File: src/rtl/qos_wrr_stream_arbiter.sv
// Packet-aware weighted round-robin arbiter: grants one valid/ready stream at a time,
// holds the grant until the last beat, and lets a stream keep the grant for up to
// its QoS weight in consecutive packets.
module qos_wrr_stream_arbiter #(
  parameter int unsigned STREAM_COUNT = 4,
  parameter int unsigned DATA_W       = 32,
  parameter int unsigned QOS_W        = 4,
  localparam int unsigned ID_W        = $clog2(STREAM_COUNT)
) (
  input  logic                           clk,
  input  logic                           rst,
  input  logic                           en,
  input  logic [STREAM_COUNT-1:0]        s_valid,
  output logic [STREAM_COUNT-1:0]        s_ready,
  input  logic [STREAM_COUNT*DATA_W-1:0] s_data,
  input  logic [STREAM_COUNT-1:0]        s_last,
  input  logic [STREAM_COUNT*QOS_W-1:0]  s_qos,
  output logic                           m_valid,
  input  logic                           m_ready,
  output logic [DATA_W-1:0]              m_data,
  output logic                           m_last,
  output logic [ID_W-1:0]                m_id
);

  typedef enum logic [0:0] {StIdle, StLocked} state_e;

  state_e            state_q;
  logic [ID_W-1:0]   sel_q;
  logic [QOS_W-1:0]  credit_q;

  logic [DATA_W-1:0] data_arr [STREAM_COUNT];
  logic [QOS_W-1:0]  qos_arr  [STREAM_COUNT];

  for (genvar i = 0; i < STREAM_COUNT; i++) begin : g_unpack
    assign data_arr[i] = s_data[i*DATA_W +: DATA_W];
    assign qos_arr[i]  = s_qos[i*QOS_W +: QOS_W];
  end

  logic              cont;
  logic              found;
  logic [ID_W-1:0]   idx;
  logic [ID_W-1:0]   win;
  logic [QOS_W-1:0]  win_qos;
  logic [QOS_W-1:0]  reload;

  // Continuation keeps the current stream while credit remains; otherwise search
  // round-robin starting after the previous winner, with the previous winner last.
  always_comb begin
    cont  = (credit_q != '0) && s_valid[sel_q];
    win   = sel_q;
    found = 1'b0;
    idx   = '0;
    if (!cont) begin
      for (int unsigned k = 1; k <= STREAM_COUNT; k++) begin
        idx = ID_W'((32'(sel_q) + k) % STREAM_COUNT);
        if (!found && s_valid[idx]) begin
          win   = idx;
          found = 1'b1;
        end
      end
    end
    win_qos = qos_arr[win];
    // A weight of zero behaves as one packet per burst.
    reload  = (win_qos == '0) ? '0 : win_qos - QOS_W'(1);
  end

  always_ff @(posedge clk) begin
    if (rst) begin
      state_q  <= StIdle;
      sel_q    <= ID_W'(STREAM_COUNT - 1);
      credit_q <= '0;
    end else begin
      case (state_q)
        StIdle: begin
          if (en && |s_valid) begin
            sel_q    <= win;
            credit_q <= cont ? credit_q - QOS_W'(1) : reload;
            state_q  <= StLocked;
          end
        end
        StLocked: begin
          if (m_valid && m_ready && m_last) state_q <= StIdle;
        end
        default: state_q <= StIdle;
      endcase
    end
  end

  // Unbuffered pass-through of the locked stream.
  always_comb begin
    m_valid = 1'b0;
    m_data  = '0;
    m_last  = 1'b0;
    s_ready = '0;
    if (state_q == StLocked) begin
      m_valid        = s_valid[sel_q];
      m_data         = data_arr[sel_q];
      m_last         = s_last[sel_q];
      s_ready[sel_q] = m_ready;
    end
  end

  assign m_id = sel_q;

endmodule

File: config.mk
export PLATFORM = ihp-sg13g2
export DESIGN_NAME = qos_wrr_stream_arbiter
export DESIGN_NICKNAME = d
export VERILOG_FILES = /design/src/rtl/qos_wrr_stream_arbiter.sv
export SDC_FILE = /design/constraint.sdc
export NUM_CORES = 1
export LEC_CHECK = 0
export BUFFER_PORTS_ARGS = -buffer_cell sg13g2_buf_2
export CAP_MARGIN = 20
export CORE_ASPECT_RATIO = 0.8
export CORE_MARGIN = 17
export CORE_UTILIZATION = 44
export DETAILED_ROUTE_END_ITERATION = 10
export PLACE_DENSITY = 0.89
export SLEW_MARGIN = 20
export SYNTH_ARGS = -nofsm -noshare
export SYNTH_HDL_FRONTEND = slang
export SYNTH_SLANG_ARGS = --single-unit
File: constraint.sdc
create_clock -name clk -period 3.6 [get_ports clk]
set_clock_uncertainty 0.15 [all_clocks]
set_input_delay 0.72 -clock clk [delete_from_list [all_inputs] [get_ports clk]]
set_output_delay 0.72 -clock clk [all_outputs]
set_load 0.1 [all_outputs]
======== Word-level counts from Yosys, hierarchy flattened ========
Cells that the tools add are included.
word-level totals
  register bits after elaboration ......... 7
cells by class
  add/sub/neg operators ................... 6
  magnitude comparators ................... 8
  multiplexer cells ....................... 40
  bitwise operators ....................... 4
  reduce and logical (&&, ||, !) cells .... 15
operator list
  kind                 count
  $mux 32              3
  $bmux 32 s2          1
  $mux 4               5
  $mux 1               17
  $lt 2x3->1 const B   5
  $bmux 1 s2           6
  $mux 2               5
  $bmux 4 s2           1
  $logic_and 1x1->1    8
  $sub 4x1->4 const B  2
  $ge 3x3->1 const B   2
  $not 2->3            2
  $add 2x1->2 const B  2
  $add 2x2->2 const B  2
  $and 4x4->4          1
  $logic_not 4->1      1
  $reduce_bool 4->1    1
  $reduce_or 4->1      1
  $logic_not 1->1      3
  $demux 1 s2          1
  $ge 2x1->1 const B   1
  $pmux 1 s2           1
  $reduce_and 2->1     1
  $not 1->1            1

======== Depth between registers and ports, before layout ========
Gate-level depths: netlist (run 1).
  word-level depth ........................ 24
  mapped depth ............................ 10
  mapped depth without buffers ............ 8

======== Worst setup path after synthesis (run 1) ========
No wires, ideal clock.
  path kind ............................... flip-flop to output port
  start ................................... register sel_q[1] (netlist: m_id[1])
  end ..................................... output s_ready[0]
  arrival time ............................ 1.924 ns
  slack ................................... 0.806 ns
  cell stages (with the launch flop) ...... 5
  path buffers ............................ 3
  cells stage by stage .................... dfrbpq_1 buf_1 buf_1 buf_1 nor3_1
between the ends
  longest elaborated chain between the ends .. 6
RTL lines
  what                                                            RTL line  text
  start, declared                                                 28        logic [ID_W-1:0] sel_q;
  start signal, assigned                                          70        sel_q <= ID_W'(STREAM_COUNT - 1);
  start signal, assigned                                          76        sel_q <= win;
  $lt 2x3->1 (implied by the code) or $ge 2x1->1 (tied branches)  99        s_ready[sel_q] = m_ready;
  $logic_and 1x1->1 (implied by the code)                         99
  $mux 1 (implied by the code)                                    99
  $demux 1 s2 (*)                                                 99
  $and 4x4->4 (no line) (*)                                       n/a
  $mux 4 (*)                                                      95        if (state_q == StLocked) begin
  end, declared                                                   14        output logic [STREAM_COUNT-1:0] s_ready,
Every way passes the cells marked *; elsewhere a longest branch is shown, timed or not.

======== Worst setup path in the final report (run 1) ========
  start ................................... register sel_q[0] (netlist: m_id[0])
  end ..................................... output m_data[11]
between the ends
  longest elaborated chain between the ends .. 5
RTL lines
  what                                        RTL line  text
  $not 2->3 (implied by the code)             97        m_data = data_arr[sel_q];
  $bmux 32 s2                                 97
  $mux 32 (implied by the code) (2 in a row)  97
  $mux 32                                     95
  end, declared                               20        output logic [DATA_W-1:0] m_data,
Every way passes these cells. The select of a mux whose other input is x is not followed.

==> results of run 1 <==
==> report_power, final <==
part	switching (mW)	internal, mW
sequential	0.0188	0.134
combinational	0.436	0.405
clock	0.0170	0.0312
total	0.472	0.570
==> per-stage QoR <==
stage	worst slack (ns)	cell area, um^2	hold WS, ns
3_3_place_gp	1.18	5100	0.142
4_1_cts	0.954	5150	0.155
2_1_floorplan	0.806	3320	0.114
6_report	0.962	5150	0.150
5_1_grt	0.882	5150	0.177
3_5_place_dp	1.13	5100	0.145
==> worst register-to-register path, stage delays in order (launching register included) <==
cell	delay [ns]
dfrbpq_1	0.28
buf_1	0.31
inv_1	0.22
nor4_1	0.19
a21oi_1	0.08
nand4_1	0.07
xnor2_1	0.32
mux2_1	0.27
or3_1	0.14
a221oi_1	0.12
==> routing by layer <==
layer   wire (um)  share of wire
Metal4        310          0.024
Metal3       5460           0.42
Metal2       7300           0.56
Metal5          0              0
==> state kept, by name (all words and copies together), names as in the netlist <==
| name | count |
|---|---|
| credit_q | 4 |
| m_id | 2 |
| state_q | 1 |
==> layout make-up <==
class / instances / area [um^2]
inverter: 12 / 65.3
sequential: 7 / 343
clock inverter: 1 / 5.44
tie: 7 / 50.8
fill: 337 / 1750
timing repair buffer: 216 / 1930
clock buffer: 3 / 43.5
multi-input combinational: 168 / 2710
==> kinds of logic after synthesis <==
family / Yosys count
simple gates: 93
mux: 43
buf+inv: 30
xor+xnor: 6
flops: 7
compound gates: 26
other cells: 1
==> worst max path at each step <==
stage                  to    start
5_1_grt         m_data[7]  m_id[0]
4_1_cts        m_data[11]  m_id[0]
6_report       m_data[11]  m_id[0]
3_5_place_dp   m_data[11]  m_id[0]
2_1_floorplan  s_ready[0]  m_id[1]
3_3_place_gp   m_data[10]  m_id[0]
==> layout by cell type (no fill, tap or decap), types with 2 or more instances in the layout <==
| cell type | instances |
|---|---|
| a21oi_1 | 6 |
| a221oi_1 | 7 |
| a22oi_1 | 2 |
| and2_1 | 39 |
| buf_1 | 19 |
| buf_2 | 197 |
| buf_4 | 3 |
| dfrbpq_1 | 7 |
| inv_1 | 13 |
| mux2_1 | 5 |
| mux4_1 | 37 |
| nand2_1 | 12 |
| nand2b_1 | 3 |
| nand3_1 | 7 |
| nand3b_1 | 2 |
| nand4_1 | 2 |
| nor2_1 | 11 |
| nor3_1 | 5 |
| nor4_1 | 2 |
| o21ai_1 | 10 |
| or2_1 | 6 |
| or3_1 | 2 |
| tiehi | 7 |
| xnor2_1 | 6 |
==> metrics.cfg, run 1 <==
[die]
die_area_um2 = 14500
taps = 0
core_um2 = 6890
dieHeight_um = 111
io_pins = 196
start_util = 0.476
die_w_um = 131
std_cell_rows = 19

[worst_setup_path]
reg2reg_depth = 9
path_common_cell = buf_2
cp-start-kind = flop
cp_data_required_time_ns = 2.73
regToRegEndpoint = credit_q[2]
cp_max_fo = 8
critPathKind = reg -> out
critPathTopFamily = buffers and inverters
crit_path_top_delay_cell = buf_1
endpoint_kind = output pin
critPathMaxStageDelay_ns = 0.33
reg2reg_slack_ns = 1.33
crit_chain = buf_2 -> buf_2 -> buf_1 -> mux4_1 -> and2_1 -> buf_2
cp_num_cells = 6
rr_startpoint = m_id[0]
arrival_ns = 1.77
cp_num_buf_inv = 4

[pwr]
vdd_ir_drop_max_mv = 2.10
p_leak_nw = 147
powerDensity_nw_per_um2 = 202
power.total_mw = 1.04

[clocking]
path_clk_slew_ns = 0.03
cts_resized = 0
cts_tree = done
cts_setup_buffers = 0
ctsHoldBuffers = 0
cts_buffer_depth = 2
clkSinkCount = 7
cts_buffers = 3
root_buffer = buf_4
ctsHtreeMaxLevel = 1
worstSkewPairLatency_ns = 0.16

[sta]
fmax_ghz = 0.379
drv_fanout = 0
min_period_over_period = 0.733
fin_crit_ns = 2.64
finalMaxSlewViolations = 0
hold_viol = 0
slew-limit-headroom = 0.848
worstMarginPinSlew_ns = 0.381
setup_viol = 0
grt_setup_unrepaired = no
setup-tns-final_ns = 0

[synthesis]
synth_xor_area_frac = 0.0266
postSynthAreaPerCell_um2 = 15.9
synth_top_area_cell = mux4_1
synth_comb_area_leader = multiplexers
ys_seq_elements = 7
muxShareOfSynthArea = 0.464
ys_types = 28
synthTopCellsByCount = and2_1, mux4_1, buf_1
ys.warnings.count = 1
synth_most_common_cell = and2_1
synth_cells = 206
synth_ff_type = dfrbpq_1
synth_area_um2 = 3280
synth.yosys.seq_area_share = 0.105
synth_compound_area_frac = 0.0858
synth-simple-area-share = 0.252
synth_area_leaders = mux4_1, and2_1, dfrbpq_1
synth_top_area_share = 0.430

[grt]
use_metal3 = 0.173
grt_busiest_layer = Metal2
gr-usage-metal2 = 0.317
grt_pass1_vias = 2349
grt_first_pass_wirelength_um = 18700
track_usage = 0.117
use_metal4 = 0
antenna_found_initial = 0
grt_max_degree = 9
grt-ovfl-total = 0

[route]
first_pass_iters = 4
detail_route.wl_per_cell_um = 31.6
vias = 2379
vias_per_cell = 5.75
ant_nets = 0
drcViolationCount = 0
drtIter0Drc = 146
drt_wl_total_um = 13100

[cells_and_area]
antenna_cells = 0
nNetsFinal = 571
fin_cells = 414
drive_gt1_frac = 0.488
syn2layout_area_growth_pct = 57.0
fin_util = 0.747

[min_path]
hold_class = reg -> reg
min_from = credit_q[3]
min_path_cells = 2
whs_endpoint = credit_q[3]

[place]
dp_hpwl_um = 12100
gp_congestion = 0.690
place.port_buffers = 195
place_inst = 410

[run_status]
outcome = completed

[flow_run]
drv_cap = 0

Power figures use the tool's default switching activity.
==> run 2, diff against run 1 <==
--- a/config.mk
+++ b/config.mk
@@ -9,9 +9,9 @@
 export CAP_MARGIN = 20
 export CORE_ASPECT_RATIO = 0.8
 export CORE_MARGIN = 17
-export CORE_UTILIZATION = 44
+export CORE_UTILIZATION = 37
 export DETAILED_ROUTE_END_ITERATION = 10
-export PLACE_DENSITY = 0.89
+export PLACE_DENSITY = 0.79
 export SLEW_MARGIN = 20
 export SYNTH_ARGS = -nofsm -noshare
 export SYNTH_HDL_FRONTEND = slang
==> constraint.sdc (replaced) <==
create_clock -name clk -period 2.4 [get_ports clk]
set_clock_uncertainty 0.15 [all_clocks]
set_input_delay 0.48 -clock clk [delete_from_list [all_inputs] [get_ports clk]]
set_output_delay 0.48 -clock clk [all_outputs]
set_load 0.1 [all_outputs]
==> metrics.cfg, run 2 (synthesis gave the netlist of run 1 again) <==
[run_status]
outcome = completed

[route]
detail_route.wl_per_cell_um = 30.1  ; -4.8%
drcViolationCount = 0  ; unchanged
first_pass_iters = 4  ; unchanged
ant_nets = 0  ; unchanged
drtIter0Drc = 70  ; -52%
vias_per_cell = 5.52  ; -3.9%
vias = 2298  ; -3.4%
drt_wl_total_um = 12500  ; -4.4%

[cells_and_area]
nNetsFinal = 573  ; +0.35%
syn2layout_area_growth_pct = 57.7
final_cell_mix = buf_2, and2_1, mux4_1
top_register = credit_q
largest_reg_flops = 4  ; unchanged
antenna_cells = 0  ; unchanged
final_common_cell = buf_2
finalInstanceArea_um2 = 5170  ; +0.46%
drive_gt1_frac = 0.493  ; +0.00487

[sta]
setup_viol = 0  ; unchanged
fin_crit_ns = 2.20
slew-limit-headroom = 0.845  ; -0.00299
fmax_ghz = 0.454
min_period_over_period = 0.918
finalMaxSlewViolations = 0  ; unchanged
worst_slack_ns = 0.196  ; -0.766 ns
drv_fanout = 0  ; unchanged
grt_setup_unrepaired = no
worstMarginPinSlew_ns = 0.388  ; +0.00751 ns
timing.hold.ws_ns = 0.144  ; -0.00570 ns
hold_viol = 0  ; unchanged

[die]
taps = 0  ; unchanged
std_cell_rows = 21  ; +2
die_w_um = 139  ; +6.7%
io_pins = 196  ; unchanged
start_util = 0.395  ; -0.0808
die_area_um2 = 16500  ; +13%
dieHeight_um = 118  ; +6.3%
core_um2 = 8310  ; +20%

[clocking]
path_clk_slew_ns = 0.03  ; about the same
clkSinkCount = 7  ; unchanged
cts_resized = 0  ; unchanged
cts_setup_buffers = 0  ; unchanged
cts_buffers = 3  ; unchanged
cts_tree = done
root_buffer = buf_4
cts_buffer_depth = 2  ; unchanged
ctsHtreeMaxLevel = 1  ; unchanged
worstSkewPairLatency_ns = 0.16  ; about the same
ctsHoldBuffers = 0  ; unchanged

[pwr]
p_sw_mw = 0.708  ; +50%
clkPwrFrac = 0.048  ; +0.002
internal_power_mw = 0.856  ; +50%
seq_power_share = 0.146  ; about the same
powerDensity_nw_per_um2 = 302  ; +49%
vdd_ir_drop_max_mv = 4.89  ; +130%
p_comb_frac = 0.805  ; -0.002
p_sw_frac = 0.453  ; about the same
p_leak_nw = 232  ; +59%
power.total_mw = 1.56  ; +50%

[worst_setup_path]
cp_data_required_time_ns = 1.77  ; -0.96 ns
reg2reg_depth = 8  ; -1
critPathKind = reg -> out
cp-start-kind = flop
endpoint_kind = output pin
arrival_ns = 1.57  ; -0.20 ns
cp_max_fo = 8  ; unchanged

[grt]
track_usage = 0.0973  ; -0.0201
grt-ovfl-total = 0  ; unchanged
grt_first_pass_wirelength_um = 18100  ; -3.7%
grt_pass1_vias = 2424  ; +3.2%
grt_max_degree = 9  ; unchanged
antenna_found_initial = 0  ; unchanged

[flow_run]
drv_cap = 0  ; unchanged

[place]
dp_hpwl_um = 11400  ; -5.1%
placed_area_um2 = 5120  ; +0.46%
gp_congestion = 0.559  ; -19%
place.port_buffers = 195  ; unchanged
dp_worst_setup_slack_ns = 0.170  ; -0.964 ns

[min_path]
min_path_cells = 2  ; unchanged
hold_class = reg -> reg

## run 2: changes by cell type in the layout (fill, tap and decap cells not counted), sizes merged
cell	change
buf	+2
## run 2: per-stage QoR
| stage | utilization | cells | setup TNS, ns |
|---|---|---|---|
| 2_1_floorplan | - | 212 | -0.307 |
| 3_3_place_gp | 0.617 | 412 | 0 |
| 3_5_place_dp | 0.617 | 412 | 0 |
| 4_1_cts | 0.623 | 416 | 0 |
| 5_1_grt | 0.623 | 416 | 0 |
| 6_report | 0.623 | 416 | 0 |
## run 2: power groups by stage
stage,clock (mW),combinational (mW),sequential [mW]
2_1_floorplan,0,1.00,0.241
3_3_place_gp,0,1.24,0.228
3_5_place_dp,0,1.26,0.231
4_1_cts,0.0768,1.26,0.229
5_1_grt,0.0827,1.33,0.234
6_report,0.0758,1.26,0.229
## run 2: layout make-up
class	count	area, um^2
timing repair buffer	218	1940
multi-input combinational	168	2720
inverter	12	65.3
clock inverter	1	5.44
clock buffer	3	43.5
sequential	7	343
tie	7	50.8
fill	461	3140
## run 2: worst max-delay path, stage by stage, from the launching register on
cell and delay, ns:
dfrbpq_1 0.27, buf_2 0.18, buf_1 0.34, mux4_1 0.34
and2_1 0.09, buf_2 0.19
## run 2: path summary, 6_finish.rpt
kind / from / endpoint / slack (ns)
worst max-delay path: m_id[0] / m_last / 0.20
worst min-delay path: credit_q[3] / credit_q[3] / 0.14
worst max register to register: m_id[0] / credit_q[2] / 0.36
worst min register to register: credit_q[3] / credit_q[3] / 0.14
## run 2: per-layer routing
| layer | routed length (um) | share of wire | vias to the layer above | global-route usage |
|---|---|---|---|---|
| Metal2 | 6520 | 0.52 | 1031 | 0.240 |
| Metal5 | 0 | 0 | - | 0 |
| Metal3 | 5770 | 0.46 | 37 | 0.157 |
| Metal4 | 213 | 0.017 | 0 | 0.00314 |
| Metal1 | - | - | 1230 | - |
==> run 3, diff against run 2 <==
--- a/config.mk
+++ b/config.mk
@@ -7,11 +7,14 @@
 export LEC_CHECK = 0
 export BUFFER_PORTS_ARGS = -buffer_cell sg13g2_buf_2
 export CAP_MARGIN = 20
+export CELL_PAD_IN_SITES_DETAIL_PLACEMENT = 1
+export CELL_PAD_IN_SITES_GLOBAL_PLACEMENT = 1
 export CORE_ASPECT_RATIO = 0.8
 export CORE_MARGIN = 17
-export CORE_UTILIZATION = 37
+export CORE_UTILIZATION = 26
+export CTS_BUF_LIST = sg13g2_buf_8
 export DETAILED_ROUTE_END_ITERATION = 10
-export PLACE_DENSITY = 0.79
+export PLACE_DENSITY_LB_ADDON = 0.1
 export SLEW_MARGIN = 20
 export SYNTH_ARGS = -nofsm -noshare
 export SYNTH_HDL_FRONTEND = slang
==> metrics.cfg, run 3 (synthesis gave the netlist of run 1 again) <==
[grt]
track_usage = 0.0830  ; -0.0143
grt-ovfl-total = 0  ; unchanged
grt_max_degree = 9  ; unchanged
grt_first_pass_wirelength_um = 19800  ; +9.7%
antenna_found_initial = 0  ; unchanged
grt_pass1_vias = 2576  ; +6.3%

[clocking]
cts_buffer_depth = 2  ; unchanged
cts_buffers = 3  ; unchanged
cts_resized = 0  ; unchanged
ctsHtreeMaxLevel = 1  ; unchanged
ctsHoldBuffers = 0  ; unchanged
root_buffer = buf_8
cts_setup_buffers = 0  ; unchanged
cts_tree = done
path_clk_slew_ns = 0.02  ; about the same
clkSinkCount = 7  ; unchanged
worstSkewPairLatency_ns = 0.12  ; -0.04 ns

[pwr]
vdd_ir_drop_max_mv = 4.20  ; -14%
p_leak_nw = 436  ; +87%
powerDensity_nw_per_um2 = 315  ; +4.1%

[cells_and_area]
fin_cells = 416  ; unchanged
nNetsFinal = 573  ; unchanged
top_register = credit_q
syn2layout_area_growth_pct = 58.6
final_cell_mix = buf_2, and2_1, mux4_1
seqCellArea_um2 = 343  ; unchanged
drive_gt1_frac = 0.495  ; +0.00240
antenna_cells = 0  ; unchanged
multiInputGateArea_um2 = 2720  ; unchanged
fillCellCount = 925  ; +100%
final_common_cell = buf_2
finalInstanceArea_um2 = 5200  ; +0.56%
largest_reg_flops = 4  ; unchanged

[sta]
fin_crit_ns = 2.15  ; -0.0558 ns
setup_viol = 0  ; unchanged
hold_viol = 0  ; unchanged
fmax_ghz = 0.465  ; +2.6%
finalMaxSlewViolations = 0  ; unchanged
grt_setup_unrepaired = no
worstMarginPinSlew_ns = 0.461  ; +0.0731 ns
slew-limit-headroom = 0.816  ; -0.0292
drv_fanout = 0  ; unchanged
min_period_over_period = 0.895  ; -0.0233

[min_path]
hold_class = reg -> reg
min_from = credit_q[3]

[flow_run]
drv_cap = 0  ; unchanged

[worst_setup_path]
critPathKind = reg -> out
critPathLaunch = m_id[0]
arrival_ns = 1.52  ; -0.05 ns
endpoint_kind = output pin
cp_data_required_time_ns = 1.77  ; about the same
rr_startpoint = m_id[0]
cp-start-kind = flop
cp_max_fo = 8  ; unchanged

[route]
first_pass_iters = 4  ; unchanged
drtIter0Drc = 99  ; +41%
vias_per_cell = 5.49  ; -0.61%
ant_nets = 0  ; unchanged
vias = 2284  ; -0.61%
detail_route.wl_per_cell_um = 32.6  ; +8.5%
drt_wl_total_um = 13600  ; +8.5%
drcViolationCount = 0  ; unchanged

[die]
taps = 0  ; unchanged
core_um2 = 12300  ; +48%
io_pins = 196  ; unchanged
die_area_um2 = 21400  ; +30%
dieHeight_um = 134  ; +14%
die_w_um = 160  ; +15%
start_util = 0.267  ; -0.127
std_cell_rows = 26  ; +24%

[place]
gp_congestion = 0.631  ; +13%
placed_area_um2 = 5120  ; about the same
place.port_buffers = 195  ; unchanged
dp_hpwl_um = 12400  ; +8.2%
place_inst = 412  ; unchanged

[run_status]
outcome = completed

==> run 3: changes by cell type in the layout (fill, tap and decap cells not counted) <==
cell   before  now
buf_4       3    0
buf_8       0    3
buf_1      20   19
buf_2     198  199
==> run 3: layer usage <==
layer	up-vias	wire [um]	track usage
Metal1	1235	-	-
Metal2	1035	7920	0.227
Metal3	14	5570	0.120
Metal4	0	79	0
Metal5	-	0	0
==> run 3: area by class of cell <==
type                    instances  share of cell area
inverters                      12              0.0126
tie cells                       7             0.00977
flip-flops and latches          7              0.0659
clock buffers                   3              0.0136
clock inverters                 1             0.00105
multi-input cells             168               0.523
repair buffers                218               0.374
==> run 3: worst paths after layout <==
path,to,slack (ns),depth (start not counted)
max,m_data[4],0.25,5
min,credit_q[3],0.14,2
max reg2reg,credit_q[2],0.47,9
min reg2reg,credit_q[3],0.14,2
==> run 3: power breakdown <==
part / internal (mW) / switching (mW) / total, mW
registers: 0.201 / 0.0268 / 0.228
logic: 0.612 / 0.668 / 1.28
clock network: 0.0930 / 0.0362 / 0.130
total: 0.906 / 0.731 / 1.64
==> run 3: through the flow <==
step / worst slack [ns] / hold slack, ns / utilization / power (mW) / TNS [ns]
after global routing: 0.135 / 0.170 / 0.424 / 1.74 / 0
after global placement: 0.336 / 0.136 / 0.418 / 1.50 / 0
after floorplan: -0.154 / 0.114 / - / 1.24 / -0.307
after CTS: 0.226 / 0.157 / 0.424 / 1.65 / 0
after detailed placement: 0.251 / 0.139 / 0.418 / 1.52 / 0
final: 0.252 / 0.145 / 0.424 / 1.64 / 0
==> run 3: worst max-delay path: stages, from the launching register on <==
cell	delay [ns]
dfrbpq_1	0.28
buf_2	0.19
buf_1	0.33
mux4_1	0.32
and2_1	0.09
buf_2	0.19
